[config.mk]
export PLATFORM = ihp-sg13g2
export DESIGN_NAME = branch_resolve_unit
export DESIGN_NICKNAME = d
export VERILOG_FILES = /design/src/rtl/branch_resolve_unit.sv
export SDC_FILE = /design/constraint.sdc
export NUM_CORES = 1
export LEC_CHECK = 0
export BUFFER_PORTS_ARGS = -buffer_cell sg13g2_buf_2
export CAP_MARGIN = 0
export CORE_ASPECT_RATIO = 1.4
export CORE_MARGIN = 25
export CORE_UTILIZATION = 40
export CTS_CLUSTER_SIZE = 6
export DETAILED_ROUTE_END_ITERATION = 10
export PLACE_DENSITY = 0.68
export RECOVER_POWER = 50
export SYNTH_ARGS = -nofsm -noshare
export SYNTH_HDL_FRONTEND = slang
export SYNTH_SLANG_ARGS = --single-unit
[constraint.sdc]
create_clock -name clk -period 1.9 [get_ports clk]
set_input_delay 0.285 -clock clk [delete_from_list [all_inputs] [get_ports clk]]
set_output_delay 0.285 -clock clk [all_outputs]
set_load 0.02 [all_outputs]
[src/rtl/branch_resolve_unit.sv]
// branch_resolve_unit
// Resolves conditional branches in EX by comparing rs1/rs2 at full XLEN width,
// registers the outcome with one cycle of latency, and keeps a bimodal table of
// 2-bit saturating counters that fetch reads for a taken/not-taken prediction.
// Optional feature macro: BRU_PERF_CNT_EN adds saturating counters of resolved
// branches and mispredicts; without it perf_* are tied to zero.
module branch_resolve_unit #(
  parameter int XLEN      = 32,
  parameter int BHT_DEPTH = 16,
  parameter int PERF_W    = 16
) (
  input  logic              clk,
  input  logic              rst,
  input  logic [XLEN-1:0]   if_pc,
  output logic              if_pred_taken,
  input  logic              ex_valid,
  input  logic              ex_branch,
  input  logic              ex_flush,
  input  logic [2:0]        ex_funct3,
  input  logic [XLEN-1:0]   ex_rs1,
  input  logic [XLEN-1:0]   ex_rs2,
  input  logic [XLEN-1:0]   ex_pc,
  input  logic              ex_pred_taken,
  output logic              br_valid,
  output logic              br_taken,
  output logic              br_mispredict,
  output logic              br_illegal,
  output logic [PERF_W-1:0] perf_branches,
  output logic [PERF_W-1:0] perf_mispred
);

  localparam int IDX_W = $clog2(BHT_DEPTH);

  logic [1:0]       bht [BHT_DEPTH];
  logic [IDX_W-1:0] if_idx;
  logic [IDX_W-1:0] ex_idx;
  logic             res;
  logic             cond;
  logic             illegal;
  logic             mispred;
  logic             unused_pc_bits;

  // Word-aligned PCs: bits [1:0] never select an entry, upper bits alias.
  assign if_idx = if_pc[IDX_W+1:2];
  assign ex_idx = ex_pc[IDX_W+1:2];
  assign unused_pc_bits = ^{if_pc[XLEN-1:IDX_W+2], if_pc[1:0],
                            ex_pc[XLEN-1:IDX_W+2], ex_pc[1:0]};

  assign res     = ex_valid & ex_branch & ~ex_flush;
  assign mispred = (cond != ex_pred_taken);

  // Prediction is read straight from the table; an update landing on the same
  // edge is not forwarded.
  assign if_pred_taken = bht[if_idx][1];

  // Branch condition decode; the two reserved encodings resolve as not-taken.
  always_comb begin
    cond    = 1'b0;
    illegal = 1'b0;
    case (ex_funct3)
      3'b000:  cond = (ex_rs1 == ex_rs2);
      3'b001:  cond = (ex_rs1 != ex_rs2);
      3'b100:  cond = ($signed(ex_rs1) <  $signed(ex_rs2));
      3'b101:  cond = ($signed(ex_rs1) >= $signed(ex_rs2));
      3'b110:  cond = (ex_rs1 <  ex_rs2);
      3'b111:  cond = (ex_rs1 >= ex_rs2);
      default: illegal = 1'b1;
    endcase
  end

  // Registered resolution outcome, cleared whenever nothing resolves.
  always_ff @(posedge clk) begin
    if (!rst) begin
      br_valid      <= 1'b0;
      br_taken      <= 1'b0;
      br_mispredict <= 1'b0;
      br_illegal    <= 1'b0;
    end else begin
      br_valid      <= res;
      br_taken      <= res & cond;
      br_mispredict <= res & mispred;
      br_illegal    <= res & illegal;
    end
  end

  // Train the resolved entry toward the actual outcome, saturating at 00/11.
  always_ff @(posedge clk) begin
    if (!rst) begin
      for (int i = 0; i < BHT_DEPTH; i++) begin
        bht[i] <= 2'b01;
      end
    end else if (res) begin
      if (cond && (bht[ex_idx] != 2'b11)) begin
        bht[ex_idx] <= bht[ex_idx] + 2'd1;
      end else if (!cond && (bht[ex_idx] != 2'b00)) begin
        bht[ex_idx] <= bht[ex_idx] - 2'd1;
      end
    end
  end

`ifdef BRU_PERF_CNT_EN
  logic [PERF_W-1:0] branches_cnt;
  logic [PERF_W-1:0] mispred_cnt;

  // Saturating event counters; they hold at all-ones rather than wrap.
  always_ff @(posedge clk) begin
    if (!rst) begin
      branches_cnt <= '0;
      mispred_cnt  <= '0;
    end else if (res) begin
      if (~&branches_cnt) begin
        branches_cnt <= branches_cnt + 1'b1;
      end
      if (mispred && (~&mispred_cnt)) begin
        mispred_cnt <= mispred_cnt + 1'b1;
      end
    end
  end

  assign perf_branches = branches_cnt;
  assign perf_mispred  = mispred_cnt;
`else
  assign perf_branches = '0;
  assign perf_mispred  = '0;
`endif

endmodule

==> impl_metrics.py <==
metrics = {
    "die": {
        "die_area_um2": 34000,
        "die_h_um": 209,
        "coreArea_um2": 17500,
        "initial_core_util_pct": 41.1,
        "tap-cell-count": 0,
        "die_w_um": 163,
        "rows": 41,
        "pin_count": 174,
    },
    "final_layout": {
        "nFillCells": 1048,
        "antenna_cells": 0,
        "final_nets": 958,
        "syn_to_final_growth_pct": 35.6,
        "post-route-util_pct": 55.7,
        "final_cell_mix": "137 x buf_1, 77 x nor2b_1, 77 x buf_2",
        "final_area_um2": 9740,
        "finalNonFillerCells": 823,
        "final_common_cell": "buf_1",
        "drive_gt1_share_pct": 15.4,
    },
    "clock_tree": {
        "h-tree-depth": 3,
        "cts_root_buffer": "buf_8",
        "cts_tree": "done",
        "clk_latency_ns": 0.18,
        "clk_pin_slew_worst_paths_ns": 0.03,
        "clock_sinks": 36,
        "clockBufferDepth": 2,
        "cts_made_buffers": 9,
    },
    "synth": {
        "syn_avg_cell_area_um2": 12.6,
        "yosysWarnings": 1,
        "mappedNetlistArea_um2": 7180,
        "synthXorXnorAreaFrac_pct": 4.04,
        "seq_area_frac_synth_pct": 24.6,
        "yosysUniqueCellTypes": 35,
        "ys_ff_latch": 36,
        "netlist_instances": 568,
        "synth_compound_area_share_pct": 18.3,
        "muxShareOfSynthArea_pct": 8.69,
        "synth-simple-area-share_pct": 34.8,
        "synth_comb_area_leader": "simple AND/OR/NAND/NOR gates",
        "ys.flop_type": "dfrbpq_1",
    },
    "routing": {
        "viasPerCell": 5.77,
        "vias": 4747,
        "wl_per_cell_um": 23.8,
        "drtIter0Drc": 303,
        "drtAntennaViolNets": 0,
        "drc": 0,
        "dr.pass1.iters": 5,
        "wirelength_mm": 19.6,
    },
    "sta": {
        "clock.fmax_ghz": 0.499,
        "setup_tns_ns": -2.13,
        "rsz0062_at_grt": "true",
        "fanout_violations": 0,
        "slew_violations": 0,
        "skew_ns": 0.00531,
        "setup_viol": 33,
        "slew_headroom_pct": 82.6,
        "setup_ws_ns": -0.103,
        "min_period_over_period_pct": 105,
        "hold_viol_final": 0,
        "fin_hold_ws_ns": 0.248,
        "layout_min_cycle_time_ns": 2.00,
        "worst_slew_pin_slew_ns": 0.435,
    },
    "worst_setup_path": {
        "path_class": "in2reg",
        "crit_arrival_ns": 2.05,
        "critPathLaunchType": "input pin",
        "cp_max_fo": 8,
        "cp-end-kind": "register",
        "ff2ff_setup_slack_ns": 0.36,
        "crit_required_ns": 1.94,
    },
    "placement": {
        "placedCellCount": 800,
        "place_area_um2": 9070,
        "dpl.hpwl_mm": 16.3,
        "numPortBuffers": 85,
        "pre_cts_slack_ns": -0.338,
        "gp_congestion": 0.599,
    },
    "outcome": {
        "run_status": "finished, violations left",
        "violations": "negative setup slack",
    },
    "global_routing": {
        "grt_pass1_wl_mm": 30.3,
        "antenna_found_initial": 0,
        "grt_pass1_vias": 4698,
        "gr-usage-all-layers_pct": 7.88,
        "grt_start_max_net_pins": 9,
        "grt_overflow": 0,
    },
    "power": {
        "peakVddDrop_mv": 5.64,
        "power_mw": 2.13,
        "p_leak_nw": 530,
        "p_per_area_nw_per_um2": 218,
    },
    "flow_run": {
        "cap_violations": 0,
    },
    "min_path": {
        "min_path_type": "in2reg",
    },
}
==> logic make-up after synthesis <==
kind of cell    Yosys count
compound gates          121
xor+xnor                 20
buf+inv                  92
flops                    36
mux                      19
other cells               2
simple gates            278
==> cell usage after synthesis (all sizes together) (5+ instances only) <==
library cell / n / area, um^2
dfrbpq: 36 / 1760
a21oi: 43 / 390
o21ai: 24 / 218
mux2: 5 / 90.7
xor2: 6 / 87.1
mux4: 14 / 533
inv: 28 / 152
and2: 11 / 99.8
a22oi: 21 / 228
xnor2: 14 / 203
nand4: 10 / 109
nand2b: 38 / 345
buf: 64 / 530
nand2: 29 / 218
a221oi: 31 / 450
nor3: 23 / 209
nand3: 7 / 63.5
nor4: 14 / 174
nor2: 51 / 374
nor2b: 80 / 726
or2: 5 / 45.4
==> timing repair <==
action                     CTS  global route
setup endpoints to repair   34            34
setup buffers                5             5
gates resized for setup     14            20
pin swaps                   30            14
hold buffers                 0             0
==> layer usage <==
metal	track usage [%]	routed length [um]	vias to the layer above	part of all wire, %
Metal5	0	35	-	0.18
Metal4	0.176	926	4	4.7
Metal3	11.0	7800	166	40
Metal2	21.6	10900	2116	55
Metal1	-	-	2461	-
==> report_power, final <==
part	total, mW	switching, mW	internal [mW]
combinational	0.557	0.263	0.294
clock	0.573	0.219	0.353
sequential	0.997	0.00378	0.993
total	2.13	0.486	1.64
==> worst paths after layout <==
| check | depth (start not counted) | end | from |
|---|---|---|---|
| max | 15 | bht[6][1] | ex_rs2[20] |
| min reg2reg | 2 | bht[11][1] | bht[11][1] |
| min | 2 | br_illegal | ex_funct3[2] |
| max reg2reg | 9 | bht[15][1] | bht[3][0] |
==> worst max-delay path: stages <==
cell and delay [ns]:
buf_2 0.07, xnor2_1 0.10, nand4_1 0.16, buf_2 0.13
nor4_2 0.13, and4_1 0.20, o21ai_1 0.09, and4_1 0.12
a21o_1 0.11, a221oi_1 0.14, buf_4 0.16, buf_8 0.09
buf_16 0.07, mux2_1 0.15, o21ai_1 0.04
==> flip-flops by register name (all words and copies together), names as in the netlist <==
signal and cells:
br_mispredict 1, br_taken 1, bht 32, br_valid 1, br_illegal 1
==> cell type report <==
class	instances	area [um^2]	area share, %
inverter	28	152	1.56
clock inverter	4	21.8	0.224
multi-input combinational	438	4780	49.1
sequential	36	1760	18.1
timing repair buffer	240	2320	23.8
clock buffer	9	212	2.18
tie	68	494	5.07
Power figures use the tool's default switching activity.
